**src/rtl/qspi_rx_packer.sv**
```systemverilog
// QSPI receive packer: gathers bytes little-endian into WIDTH-bit
// words and pushes them to the RX FIFO, flagging bytes lost to backpressure.
module qspi_rx_packer #(
  parameter int WIDTH = 32
) (
  input  logic             clk,
  input  logic             resetn,
  input  logic             start_i,
  input  logic             byte_valid_i,
  input  logic [7:0]       byte_data_i,
  input  logic             last_i,
  output logic             byte_ready_o,
  input  logic             fifo_full_i,
  output logic             fifo_wr_en_o,
  output logic [WIDTH-1:0] fifo_wr_data_o,
  output logic             overflow_o,
  input  logic             clr_ovf_i,
  output logic             busy_o,
  output logic             done_o,
  output logic [15:0]      rx_count_o
);

  localparam int NB = WIDTH / 8;
  localparam int IW = (NB > 1) ? $clog2(NB) : 1;

  typedef enum logic [1:0] {
    S_IDLE,
    S_COLLECT,
    S_PUSH
  } state_t;

  state_t           r_state;
  state_t           w_state_nxt;
  logic [WIDTH-1:0] r_acc;
  logic [IW-1:0]    r_idx;
  logic [WIDTH-1:0] r_wdata;
  logic             r_last;
  logic             r_ovf;
  logic             r_done;
  logic [15:0]      r_cnt;

  logic             w_ready;
  logic             w_accept;
  logic             w_drop;
  logic             w_wr;
  logic             w_complete;
  logic [WIDTH-1:0] w_base_acc;
  logic [IW-1:0]    w_base_idx;
  logic [15:0]      w_base_cnt;
  logic [WIDTH-1:0] w_merged;

  // Handshake decode: a start always makes room for a fresh byte.
  always_comb begin
    w_ready  = (r_state != S_PUSH) || start_i;
    w_accept = byte_valid_i && w_ready;
    w_drop   = byte_valid_i && !w_ready;
    w_wr     = (r_state == S_PUSH) && !fifo_full_i && !start_i;
  end

  // Merge the incoming byte into the (possibly start-cleared) accumulator.
  always_comb begin
    w_base_acc = start_i ? '0 : r_acc;
    w_base_idx = start_i ? '0 : r_idx;
    w_base_cnt = start_i ? '0 : r_cnt;
    w_merged   = w_base_acc;
    for (int k = 0; k < NB; k++) begin
      if (w_base_idx == IW'(k)) begin
        w_merged[8*k +: 8] = byte_data_i;
      end
    end
    w_complete = w_accept &&
                 ((w_base_idx == IW'(NB - 1)) || last_i);
  end

  // Next-state selection; start aborts, an accepted byte overrides.
  always_comb begin
    w_state_nxt = r_state;
    if (w_wr) begin
      w_state_nxt = S_IDLE;
    end
    if (start_i) begin
      w_state_nxt = S_IDLE;
    end
    if (w_accept) begin
      w_state_nxt = w_complete ? S_PUSH : S_COLLECT;
    end
  end

  // State register.
  always_ff @(posedge clk or negedge resetn) begin
    if (!resetn) begin
      r_state <= S_IDLE;
    end else begin
      r_state <= w_state_nxt;
    end
  end

  // Accumulator, lane index, pending word and its last flag.
  always_ff @(posedge clk or negedge resetn) begin
    if (!resetn) begin
      r_acc   <= '0;
      r_idx   <= '0;
      r_wdata <= '0;
      r_last  <= 1'b0;
    end else begin
      if (start_i) begin
        r_acc   <= '0;
        r_idx   <= '0;
        r_wdata <= '0;
        r_last  <= 1'b0;
      end
      if (w_accept) begin
        if (w_complete) begin
          r_wdata <= w_merged;
          r_acc   <= '0;
          r_idx   <= '0;
          r_last  <= last_i;
        end else begin
          r_acc <= w_merged;
          r_idx <= w_base_idx + 1'b1;
        end
      end
    end
  end

  // Saturating count of bytes accepted since the last start.
  always_ff @(posedge clk or negedge resetn) begin
    if (!resetn) begin
      r_cnt <= '0;
    end else if (w_accept) begin
      r_cnt <= (w_base_cnt == 16'hFFFF) ? 16'hFFFF
                                        : w_base_cnt + 16'd1;
    end else if (start_i) begin
      r_cnt <= '0;
    end
  end

  // Sticky overflow (a new drop beats clear) and end-of-transfer pulse.
  always_ff @(posedge clk or negedge resetn) begin
    if (!resetn) begin
      r_ovf  <= 1'b0;
      r_done <= 1'b0;
    end else begin
      if (w_drop) begin
        r_ovf <= 1'b1;
      end else if (clr_ovf_i) begin
        r_ovf <= 1'b0;
      end
      r_done <= w_wr && r_last;
    end
  end

  assign byte_ready_o   = w_ready;
  assign fifo_wr_en_o   = w_wr;
  assign fifo_wr_data_o = r_wdata;
  assign overflow_o     = r_ovf;
  assign busy_o         = (r_state != S_IDLE);
  assign done_o         = r_done;
  assign rx_count_o     = r_cnt;

endmodule

```
**config.mk**
```make
export PLATFORM = asap7
export DESIGN_NAME = qspi_rx_packer
export DESIGN_NICKNAME = d
export VERILOG_FILES = /design/src/rtl/qspi_rx_packer.sv
export SDC_FILE = /design/constraint.sdc
export NUM_CORES = 1
export LEC_CHECK = 0
export BUFFER_PORTS_ARGS = -buffer_cell BUFx2_ASAP7_75t_R
export CAP_MARGIN = 25
export CORE_AREA = 1 1 11.9 12.1
export CORNER = BC
export CTS_BUF_LIST = BUFx8_ASAP7_75t_R
export DETAILED_ROUTE_END_ITERATION = 10
export DIE_AREA = 0 0 12.9 13.1
export PLACE_DENSITY = 0.83
export SLEW_MARGIN = 20
export SYNTH_ARGS = -nofsm -noshare
export SYNTH_HDL_FRONTEND = slang
export SYNTH_SLANG_ARGS = --single-unit
export TNS_END_PERCENT = 5
```
**constraint.sdc**
```tcl
# times in ps, capacitances in fF
create_clock -name clk -period 209 [get_ports clk]
set_input_delay 0 -clock clk [delete_from_list [all_inputs] [get_ports clk]]
set_output_delay 0 -clock clk [all_outputs]
set_load 3 [all_outputs]
```
### Word-level counts from Yosys, hierarchy flattened

Index checks and enable logic that the tools add are counted.

* add/sub/neg operators: 2
* equality and inequality tests: 6
* muxes and demuxes: 25
* reductions and logical operators: 15

Operators by type and width (count)
* 32-bit 2-to-1 mux: 6
* 16-bit 2-to-1 mux: 3
* 8-bit 2-to-1 mux: 4
* 16-bit by 1-bit adder with 16-bit output, second input constant: 1
* 16-bit equality test, second input constant: 1
* 2-bit 2-to-1 mux: 7
* 2-bit equality test, second input constant: 3
* 1-bit logical AND: 6
* 1-bit 2-to-1 mux: 5
* 2-bit nonzero test: 2
* 1-bit zero test: 3
* 3-bit nonzero test: 1
* 2-bit by 1-bit adder with 2-bit output, second input constant: 1
* 2-bit by 1-bit equality test with 1-bit output, second input constant: 1
* 2-bit zero test: 1
* 1-bit logical OR: 2
* 2-bit != test, second input constant: 1

* register bits after elaboration: 87
* output and inout port bits: 53

### Logic depth before layout (Yosys ltp)

Gate-level depths: netlist (run 1).

* depth after elaboration: 6
* depth in mapped cells: 7

### Least setup slack after synthesis (run 1)

No wires, ideal clock.

* path type: register to register
* start: reg r_cnt[3] (netlist: rx_count_o[3])
* end: reg r_cnt[14] (netlist: rx_count_o[14])
* setup time: 5.9 ps
* arrival: 215.0 ps
* slack: -12.0 ps
* stages on the path, launching flop included: 7
* path buffers: 1
* clock period less this slack: 221.0 ps
* cells stage by stage: DFFASRHQNx1 > OR3x2 > OR4x1 > OR3x1 > BUFx6f > OR5x1 > OA211x2

* cells in the longest elaborated chain, start to end: 4
* elaborated cells between the ends (all ways): 5
* classes of those cells: 1 x add/sub; 1 x eq/ne; 3 x mux

RTL lines
* start, declared: RTL line 40 `logic [15:0] r_cnt;`
* start signal, assigned: RTL line 131 `r_cnt <= (w_base_cnt == 16'hFFFF) ? 16'hFFFF`
* 16-bit 2-to-1 mux (*)
* 16-bit by 1-bit adder with 16-bit output / 16-bit equality test (equally long branches): RTL line 132, 131
* 16-bit 2-to-1 mux (*): RTL line 131
* 16-bit 2-to-1 mux (*): RTL line 130 `end else if (w_accept) begin`

Every way passes the cells marked *; elsewhere a longest branch is shown, timed or not.
A chain may end at the register's enable or synchronous reset.

### Final worst setup path (run 1)

Ends and elaborated chain as after synthesis.

==> results by group, run 1 <==
Clocking
  – CTS max path bufs: 2
  – Worst-path clk slew: 13 ps
  – CTS Sinks: 87
  – CTS Buf Count: 9
  – H-tree Lvls: 3
  – Root Buffer: BUFx8
  – Postcts setup bufs: 0
  – CTS tree: built
  – Worst-Skew Late Latency: 42 ps

GRT
  – Pin count of the biggest net entering global routing: 40
  – Vias in the first global route: 4319
  – Total GRT Usage: 9.966%
  – First-pass GRT wire length: roughly 2100 um
  – Total grt overflow: 0

Pwr
  – Combinational power share: 19.6%
  – Maximum vdd drop: 7.220 mV
  – Power Dens Cells: roughly 13000 nW/um2
  – P_sw: ~0.37 mW
  – Internal power: between 0.6 and 0.7 mW
  – Clock network fraction of total power: 41.8%
  – Sw Share: 35.23%
  – P_leak: 35.83 nW
  – Sequential share of power: a little under 40%

Status
  – Outcome: finished, final reports clean

Synthesis
  – Synth top cells by count: 94 x INVx1, 87 x DFFASRHQNx1, 25 x NOR2x1, 20 x OR3x1
  – Top post-synthesis cells by area: DFFASRHQNx1 53%, INVx1 6.6%, AO221x1 3.7%
  – Count leader, synth: INVx1
  – Compound-cell area share of the yosys netlist: 20.43%
  – Synth cell types: 31
  – Average size of a mapped cell: 0.1489 um2
  – Yosys top cell area share: 52.88%
  – Syn Inst Count: around 420
  – Total number of yosys warnings: 1
  – Largest family of logic cells by synthesized area: compound AO/OA/AOI/OAI gates
  – Ys async rst share: 100.0%
  – Simple-Gate Fraction of Synth Area: between 10% and 20%
  – Top_reg_cell synth: DFFASRHQNx1
  – Fraction of synthesized cell area in xor and xnor cells: 1.543%
  – Flops & latches, synth: a little under 90
  – Synthesized area: 62.37 um2
  – Biggest area consumer among synthesized cells: DFFASRHQNx1
  – Adder and majority gate portion of the synthesized area: 0%
  – Register area share after synthesis: 52.88%

Timing
  – Slew Limit Headroom: between 70 and 80%
  – Worst-Margin Slew: approximately 71 ps
  – RSZ-0062 raised after global routing: no
  – Fmax: between 5 and 6 GHz
  – Period Utilization, post-route: between 90% and 100%
  – Setup violators final: 0
  – Final hold viol count: 0
  – Final Skew: 2.749 ps
  – Post-route setup slack: 11.48 ps
  – Final Max Slew Viols: 0
  – Final worst path period need: 197.5 ps

Routing
  – Initial drt markers: 198
  – Drt drc: 0
  – Routed wl M4: 183 um
  – M3 WL: 704 um
  – DRT Pass-1 Iters: 4
  – Vias per std cell: 6.761
  – Routed length on M2: 418 um
  – Detail Route Antenna Nets: 0
  – Routed WL: 1349 um
  – Wire per inst: roughly 1.9 um
  – Vias after detailed routing: 4787
  – Top sig layer: M5

Floorplanning
  – Site row count: 40
  – Die Span Y: approximately 13 um
  – Full die area: 169.0 um2
  – Die width: 12.90 um
  – Num ports: 68
  – Initial core utilization: 53.21%
  – CORE AREA: 117.2 um2

Final layout
  – Antenna cells: 0
  – Cell Count, Final, Fillers Out: 708
  – Final Net Count: approximately 640
  – Share of layout cells above drive strength 1: 30.41%
  – Synthesis-to-layout area growth: 26.11%
  – Final Core Density: around 67%

Setup path
  – CP Capture Type: flop
  – Most frequent CP cell: OR3x2
  – CP peak stage delay: 43 ps
  – Maximum fanout along the worst path: 7
  – Worst setup path class: flop to flop
  – CP max stage cell: DFFASRHQNx1
  – CP arrival: 234 ps
  – Critical path required time: 246 ps
  – Critical Path, Cell by Cell: OR3x2 -> OR4x1 -> OR3x2 -> OR5x1 -> OA211x2
  – Reg-to-reg slack, setup: 11 ps
  – Startpoint types: flop

Placement
  – Port Buffers: 67
  – Placed Cells: 656
  – Gpl congestion: around 0.58
  – Worst slack, placed: 11.10 ps
  – DP Wirelength: 914.7 um

Run
  – Max-Cap Viols: 0

Hold path
  – Worst min-delay path category: input pin to flop
## power by group through the flow
stage                     logic, mW  registers (mW)  clock network [mW]
after floorplan               0.130           0.412                   0
after global placement        0.184           0.412                   0
after detailed placement      0.187           0.413                   0
after CTS                     0.203           0.404               0.435
after global routing          0.214           0.404               0.456
final                         0.205           0.404               0.437
## worst max-delay path: cells and delay by family (launching register included)
family           cells  cell delay, ps
AO/OA/AOI/OAI        1              26
flip-flops           1              43
AND/OR/NAND/NOR      4             123
## cell families (layout without fill, tap and decap cells)
family,after synthesis,count (layout)
compound gates,102,102
xor+xnor,6,6
flops,87,87
simple gates,107,107
other cells,1,87
buf+inv,116,239
## worst paths after layout
kind	startpoint	to	cells past startpoint
worst max-delay path	rx_count_o[3]	rx_count_o[14]	5
worst min-delay path	byte_data_i[0]	fifo_wr_data_o[24]	4
worst max register to register	rx_count_o[3]	rx_count_o[14]	5
worst min register to register	r_acc[27]	r_acc[27]	1
max in group asynchronous	resetn	fifo_wr_data_o[16]	4
min in group asynchronous	resetn	fifo_wr_data_o[25]	4
## placed cells by master, fill, tap and decap left out
cell / n
AND2x2: 8
AND3x1: 13
AND4x1: 8
AO211x2: 1
AO21x1: 15
AO221x1: 16
AO222x2: 8
AO22x1: 8
AO31x2: 1
AO32x1: 18
AOI21x1: 1
BUFx2: 103
BUFx3: 25
BUFx6f: 1
BUFx8: 9
DFFASRHQNx1: 87
INVx1: 95
INVx2: 3
INVx3: 1
INVx4: 1
INVx5: 1
NAND2x1: 15
NOR2x1: 25
NOR3x1: 2
OA211x2: 3
OA21x2: 13
OA31x2: 1
OAI21x1: 14
OAI22x1: 3
OR2x2: 4
OR3x1: 19
OR3x2: 2
OR4x1: 10
OR5x1: 1
TIEHIx1: 87
XNOR2x2: 6
## area by class of cell
type | instances | area [um2]
tie cells | 87 | 3.805
flip-flops and latches | 87 | 32.98
multi-input cells | 215 | 23.53
clock inverters | 7 | 0.4811
clock buffers | 9 | 1.575
well taps | 80 | 2.333
fillers | 583 | 38.56
inverters | 94 | 4.112
repair buffers | 129 | 9.842
## sequential cells by signal, indices dropped and copies added, names as in the netlist
signal          flops
done_o              1
r_last              1
rx_count_o         16
fifo_wr_data_o     32
overflow_o          1
r_acc              32
r_idx               2
r_state             2
## repair_timing
| item | CTS | global route |
|---|---|---|
| hold endpoints to repair | 82 | 1 |
| endpoints found under the setup margin | 0 | 1 |
| resized for setup | 0 | 1 |
| hold buffers | 35 | 1 |
## metal layers
layer	up-vias	global-route usage, %
M7	-	0
M6	0	0
M5	0	2.783
M4	54	3.009
M3	411	21.47
M2	2572	21.58
M1	1750	-
## stage by stage
step	hold WS, ps	area (um2)	setup TNS (ps)	power (mW)
final	0.8376	78.66	0	1.045
after global routing	0.5466	78.66	0	1.075
after CTS	0.3933	78.57	0	1.042
after detailed placement	7.373	73.96	0	0.5993
after global placement	6.776	73.96	0	0.5961
after floorplan	-16.90	66.13	-57.48	0.5421
Power figures use the tool's default switching activity.
==> run 2: changes to the inputs <==
CELL_PAD_IN_SITES_DETAIL_PLACEMENT = 1   (was default)
CELL_PAD_IN_SITES_GLOBAL_PLACEMENT = 2   (was default)
CORE_AREA = 1 1 14.3 14.5   (was 1 1 11.9 12.1)
DIE_AREA = 0 0 15.3 15.5   (was 0 0 12.9 13.1)
PLACE_DENSITY = 0.82   (was 0.83)
==> results by group, run 2 (synthesis results as in run 1) <==
Hold path
  – Hold wc startpoint: byte_data_i[3]
  – Hold Crit Endpoint: fifo_wr_data_o[27]
  – Worst min-delay path category: input pin to flop
  – Hold depth: 4 (unchanged)

Final layout
  – Cell Count, Final, Fillers Out: 726 (+2.5%)
  – Share of layout cells above drive strength 1: 30.25% (-0.16 points)
  – Most frequent cells in the layout: 104 x BUFx2, 95 x INVx1, 87 x DFFASRHQNx1, 87 x TIEHIx1, 25 x NOR2x1
  – Synthesis-to-layout area growth: 27.65%
  – Fillers: 1143 (+96%)
  – Final Core Density: 45.49% (-22 points)
  – Final Net Count: 638 (unchanged)
  – Commonest non-fill, non-tap cell in the layout: BUFx2
  – Antenna cells: 0 (unchanged)

Timing
  – Final hold viol count: 0 (unchanged)
  – Worst-Margin Slew: 96.63 ps (+25.13 ps)
  – Final Max Slew Viols: 0 (unchanged)
  – Hold_ws: 1.679 ps (+0.8414 ps)
  – Final worst path period need: 200.8 ps (+3.252 ps)
  – Period Utilization, post-route: 96.06% (+1.6 points)
  – Slew Limit Headroom: 69.80% (-7.9 points)
  – Setup violators final: 0 (unchanged)
  – Final Skew: 2.581 ps (-0.1681 ps)
  – Fmax: 4.981 GHz (-1.6%)
  – RSZ-0062 raised after global routing: no

Clocking
  – CTS Sinks: 87 (unchanged)
  – CTS max path bufs: 2 (unchanged)
  – Root Buffer: BUFx8
  – Worst-Skew Late Latency: 41 ps (about the same)
  – Post-CTS sizing: 0 (unchanged)
  – H-tree Lvls: 3 (unchanged)
  – Worst-path clk slew: 14 ps (about the same)
  – Postcts setup bufs: 0 (unchanged)
  – Hold buffer count at cts: 37 (+5.7%)
  – CTS tree: built
  – CTS Buf Count: 9 (unchanged)

Setup path
  – CP arrival: 239 ps (+5 ps)
  – CP peak stage delay: 47 ps (+4 ps)
  – Reg2reg end: rx_count_o[11]
  – Startpoint types: flop
  – Critical Path, Cell by Cell: OR3x2 -> OR4x1 -> OR3x1 -> BUFx3 -> OR4x1 -> AND2x2
  – Most frequent CP cell: OR4x1
  – Critical path required time: 247 ps (about the same)
  – Worst R2R Path Depth: 6 (+1)
  – CP max stage cell: DFFASRHQNx1
  – Worst R2R Start: rx_count_o[4]
  – Worst setup path class: flop to flop
  – Maximum fanout along the worst path: 5 (-2)
  – Reg-to-reg slack, setup: 8 ps (-3 ps)
  – CP top delay family: simple AND/OR/NAND/NOR gates
  – CP Capture Type: flop
  – WP buf/inv: 1 (+1)

Floorplanning
  – Site row count: 49 (+23%)
  – CORE AREA: 175.0 um2 (+49%)
  – Initial core utilization: 35.63% (-18 points)
  – Full die area: 237.2 um2 (+40%)
  – Num ports: 68 (unchanged)
  – Die width: 15.30 um (+19%)
  – Die Span Y: 15.50 um (+18%)

GRT
  – First-pass GRT wire length: 2428 um (+14%)
  – Vias in the first global route: 4622 (+7.0%)
  – Total grt overflow: 0 (unchanged)
  – Total GRT Usage: 8.152% (-1.8 points)
  – Pin count of the biggest net entering global routing: 32 (-20%)

Routing
  – Vias after detailed routing: 4847 (+1.3%)
  – Wire per inst: 2.092 um (+9.8%)
  – Drt drc: 0 (unchanged)
  – Routed WL: 1519 um (+13%)
  – Vias per std cell: 6.676 (-1.3%)
  – Initial drt markers: 179 (-9.6%)
  – DRT Pass-1 Iters: 4 (unchanged)
  – Detail Route Antenna Nets: 0 (unchanged)

Pwr
  – Power Dens Cells: 14040 nW/um2 (+5.6%)
  – Combinational power share: 18.6% (-1.0 points)
  – Internal power: 0.7536 mW (+11%)
  – P_leak: 35.99 nW (+0.44%)
  – Sequential share of power: 36.2% (-2.4 points)
  – Maximum vdd drop: 4.556 mV (-37%)
  – Clock network fraction of total power: 45.2% (+3.4 points)
  – P_sw: 0.3640 mW (-1.2%)
  – Sw Share: 32.57% (-2.7 points)

Placement
  – Gpl congestion: 0.5305 (-7.9%)
  – Placed Cells: 673 (+2.6%)
  – Port Buffers: 67 (unchanged)
  – DP Wirelength: 1024 um (+12%)

Run
  – Max-Cap Viols: 0 (unchanged)

Status
  – Outcome: finished, final reports clean
[run 2: worst register-to-register path: stages (launching register included)]
cell,delay (ps)
DFFASRHQNx1,47
OR3x2,28
OR4x1,26
OR3x1,31
BUFx3,22
OR4x1,27
AND2x2,15
[run 2: final cells by class]
cell class                 count  area [um2]  area share, %
tap                           98       2.858          3.589
clock buffer                  13       2.274          2.857
timing repair buffer         129       9.885          12.42
multi-input combinational    215       23.52          29.54
sequential                    87       32.98          41.42
tie                           87       3.805          4.779
inverter                      94       4.112          5.164
clock inverter                 3      0.1895         0.2381
[run 2: per-stage QoR]
stage	setup WS [ps]	cell area, um2	setup TNS (ps)	power [mW]
global route	3.309	79.62	0	1.154
global placement	13.58	74.46	0	0.6017
detailed placement	11.29	74.46	0	0.6042
floorplan	-9.398	66.13	-57.48	0.5421
finish	8.225	79.62	0	1.118
CTS	8.390	79.62	0	1.123
[run 2: worst max-delay path by stage]
stage                             start              to  slack [ps]  depth (start not counted)
after floorplan           rx_count_o[3]  rx_count_o[14]          -9                          6
after global routing      rx_count_o[4]  rx_count_o[11]           3                          6
after detailed placement  rx_count_o[4]  rx_count_o[11]          11                          6
after global placement    rx_count_o[4]  rx_count_o[11]          14                          6
after CTS                 rx_count_o[4]  rx_count_o[11]           8                          6
final                     rx_count_o[4]  rx_count_o[11]           8                          6
[run 2: per-layer routing]
metal  part of all wire [%]  vias up  routed length (um)  track usage, %
M1                        -     1750                   -               -
M7                        0        -                   0               0
M2                       37     2752                 556           18.86
M6                        0        0                   0               0
M5                      3.6        0                  55           2.906
M4                       10       55                 154           2.095
M3                       50      290                 752           16.14
[run 2: power by group through the flow]
stage | clock, mW | sequential [mW] | combinational, mW
after CTS | 0.510 | 0.405 | 0.208
after global routing | 0.530 | 0.405 | 0.219
after detailed placement | 0 | 0.413 | 0.191
final | 0.506 | 0.404 | 0.208
after floorplan | 0 | 0.412 | 0.130
after global placement | 0 | 0.413 | 0.189
==> run 3: changes to the inputs <==
BUFFER_PORTS_ARGS = default   (was -buffer_cell BUFx2_ASAP7_75t_R)
CORE_AREA = 1 1 13.6 13.8   (was 1 1 14.3 14.5)
DIE_AREA = 0 0 14.6 14.8   (was 0 0 15.3 15.5)
DONT_BUFFER_PORTS = 1   (was default)
PLACE_DENSITY = 0.83   (was 0.82)
==> results by group, run 3 (synthesis results as in run 1) <==
Timing
  – Final hold viol count: 0 (unchanged)
  – Hold_ws: 1.135 ps (-0.5444 ps)
  – RSZ-0062 raised after global routing: no
  – Fmax: 4.893 GHz (-1.8%)
  – Final worst path period need: 204.4 ps (+3.600 ps)
  – Post-route setup slack: 4.625 ps (-3.600 ps)
  – Setup violators final: 0 (unchanged)
  – Worst-Margin Slew: 163.3 ps (+66.72 ps)
  – Final Max Slew Viols: 0 (unchanged)
  – Period Utilization, post-route: 97.79% (+1.7 points)
  – Slew Limit Headroom: 48.95% (-21 points)
  – Final Skew: 2.543 ps (-0.03742 ps)

Pwr
  – Power, Total: 1.055 mW (-5.6%)
  – Power Dens Cells: 13950 nW/um2 (-0.64%)
  – Maximum vdd drop: 4.242 mV (-6.9%)
  – P_leak: 32.81 nW (-8.8%)

Final layout
  – Final Cell Area: 75.64 um2 (-5.0%)
  – Synthesis-to-layout area growth: 21.27%
  – Cell Count, Final, Fillers Out: 673 (-7.3%)
  – Final Net Count: 589 (-7.7%)
  – Antenna cells: 0 (unchanged)
  – Fillers: 1041 (-8.9%)
  – Most frequent cells in the layout: 94 x INVx1, 87 x DFFASRHQNx1, 87 x TIEHIx1, 57 x BUFx2, 25 x NOR2x1
  – Commonest non-fill, non-tap cell in the layout: INVx1
  – Share of layout cells above drive strength 1: 24.53% (-5.7 points)

GRT
  – Pin count of the biggest net entering global routing: 88 (+180%)
  – Vias in the first global route: 4394 (-4.9%)
  – Total GRT Usage: 8.960% (+0.81 points)
  – Total grt overflow: 0 (unchanged)
  – First-pass GRT wire length: 2362 um (-2.7%)

Clocking
  – CTS Buf Count: 9 (unchanged)
  – Postcts setup bufs: 0 (unchanged)
  – CTS tree: built
  – Root Buffer: BUFx8
  – CTS max path bufs: 2 (unchanged)
  – CTS Sinks: 87 (unchanged)
  – Worst-path clk slew: 14 ps (about the same)
  – Worst-Skew Late Latency: 42 ps (about the same)
  – H-tree Lvls: 3 (unchanged)
  – Hold buffer count at cts: 57 (+54%)

Setup path
  – Critical path required time: 237 ps (-10 ps)
  – Worst setup path class: flop to flop
  – Startpoint types: flop
  – CP arrival: 233 ps (-6 ps)
  – Maximum fanout along the worst path: 9 (+4)
  – CP max stage cell: DFFASRHQNx1
  – CP Capture Type: flop
  – CP peak stage delay: 56 ps (+9 ps)
  – Critical Path, Cell by Cell: INVx1 -> AO31x2 -> NOR2x1 -> AND3x1 -> AO22x1 -> BUFx2

Placement
  – Post-DP Area: 68.99 um2 (-7.3%)
  – DP Wirelength: 952.3 um (-7.0%)
  – Gpl congestion: 0.5490 (+3.5%)
  – Placed Cells: 598 (-11%)
  – Port Buffers: 0 (-100%)
  – Worst slack, placed: 10.73 ps (-0.5542 ps)

Routing
  – Vias after detailed routing: 4677 (-3.5%)
  – DRT Pass-1 Iters: 5 (+1)
  – Routed length on M2: 517 um (-7.0%)
  – M3 WL: 815 um (+8.4%)
  – Wire per inst: 2.299 um (+9.9%)
  – Initial drt markers: 114 (-36%)
  – Vias per std cell: 6.949 (+4.1%)
  – Drt drc: 0 (unchanged)
  – Routed WL: 1547 um (+1.8%)
  – Detail Route Antenna Nets: 0 (unchanged)
  – Top sig layer: M5
  – Routed wl M4: 154 um (unchanged)

Floorplanning
  – Full die area: 216.1 um2 (-8.9%)
  – CORE AREA: 159.0 um2 (-9.2%)
  – Initial core utilization: 39.23% (+3.6 points)
  – Num ports: 68 (unchanged)
  – Die Span Y: 14.80 um (-4.5%)
  – Die width: 14.60 um (-4.6%)
  – Site row count: 47 (-4.1%)

Status
  – Outcome: finished, final reports clean

Run
  – Max-Cap Viols: 0 (unchanged)

Hold path
  – Worst min-delay path category: input pin to flop
[run 3: cell count changes in the layout (fill, tap and decap cells not counted), sizes merged]
| cell | before | now |
|---|---|---|
| INV | 97 | 101 |
| BUF | 142 | 89 |
[run 3: path summary, 6_finish.rpt]
kind | from | end | slack [ps] | cells after the start
setup reg to reg | r_state[1] | r_acc[14] | 5 | 6
hold reg to reg | r_acc[29] | r_acc[29] | 41 | 1
max in group asynchronous | resetn | fifo_wr_data_o[2] | 144 | 5
setup / recovery | r_state[1] | r_acc[14] | 5 | 6
min in group asynchronous | resetn | fifo_wr_data_o[10] | 11 | 5
hold / removal | last_i | r_acc[31] | 1 | 3
[run 3: per-layer routing]
metal	GRT usage [%]	up-vias
M7	0	-
M2	18.11	2692
M4	3.119	52
M6	0	0
M5	3.137	0
M3	19.25	281
M1	-	1652
[run 3: power breakdown]
group          total (mW)  switching, mW  internal [mW]  leakage, nW
sequential          0.404         0.0121          0.392         8.84
combinational       0.195          0.128         0.0662         22.2
clock               0.457          0.243          0.214         1.78
[run 3: area by class of cell]
cell class	count	area (um2)	share of cell area, %
sequential	87	32.98	43.60
multi-input combinational	215	23.52	31.09
timing repair buffer	80	6.342	8.385
inverter	94	4.112	5.436
tie	87	3.805	5.031
tap	94	2.741	3.624
clock buffer	9	1.575	2.082
clock inverter	7	0.5686	0.7517
[run 3: stage by stage]
stage	utilization (%)	setup TNS (ps)
floorplan	-	-57.48
global placement	43.40	0
detailed placement	43.40	0
CTS	47.49	0
global route	47.58	0
finish	47.58	0
[run 3: critical path: cells and delay by family, from the launching register on]
family | cells | cell delay [ps]
DFF | 1 | 56
AOI/OAI and AO/OA | 2 | 49
and+or+nand+nor | 2 | 49
buffers and inverters | 2 | 33
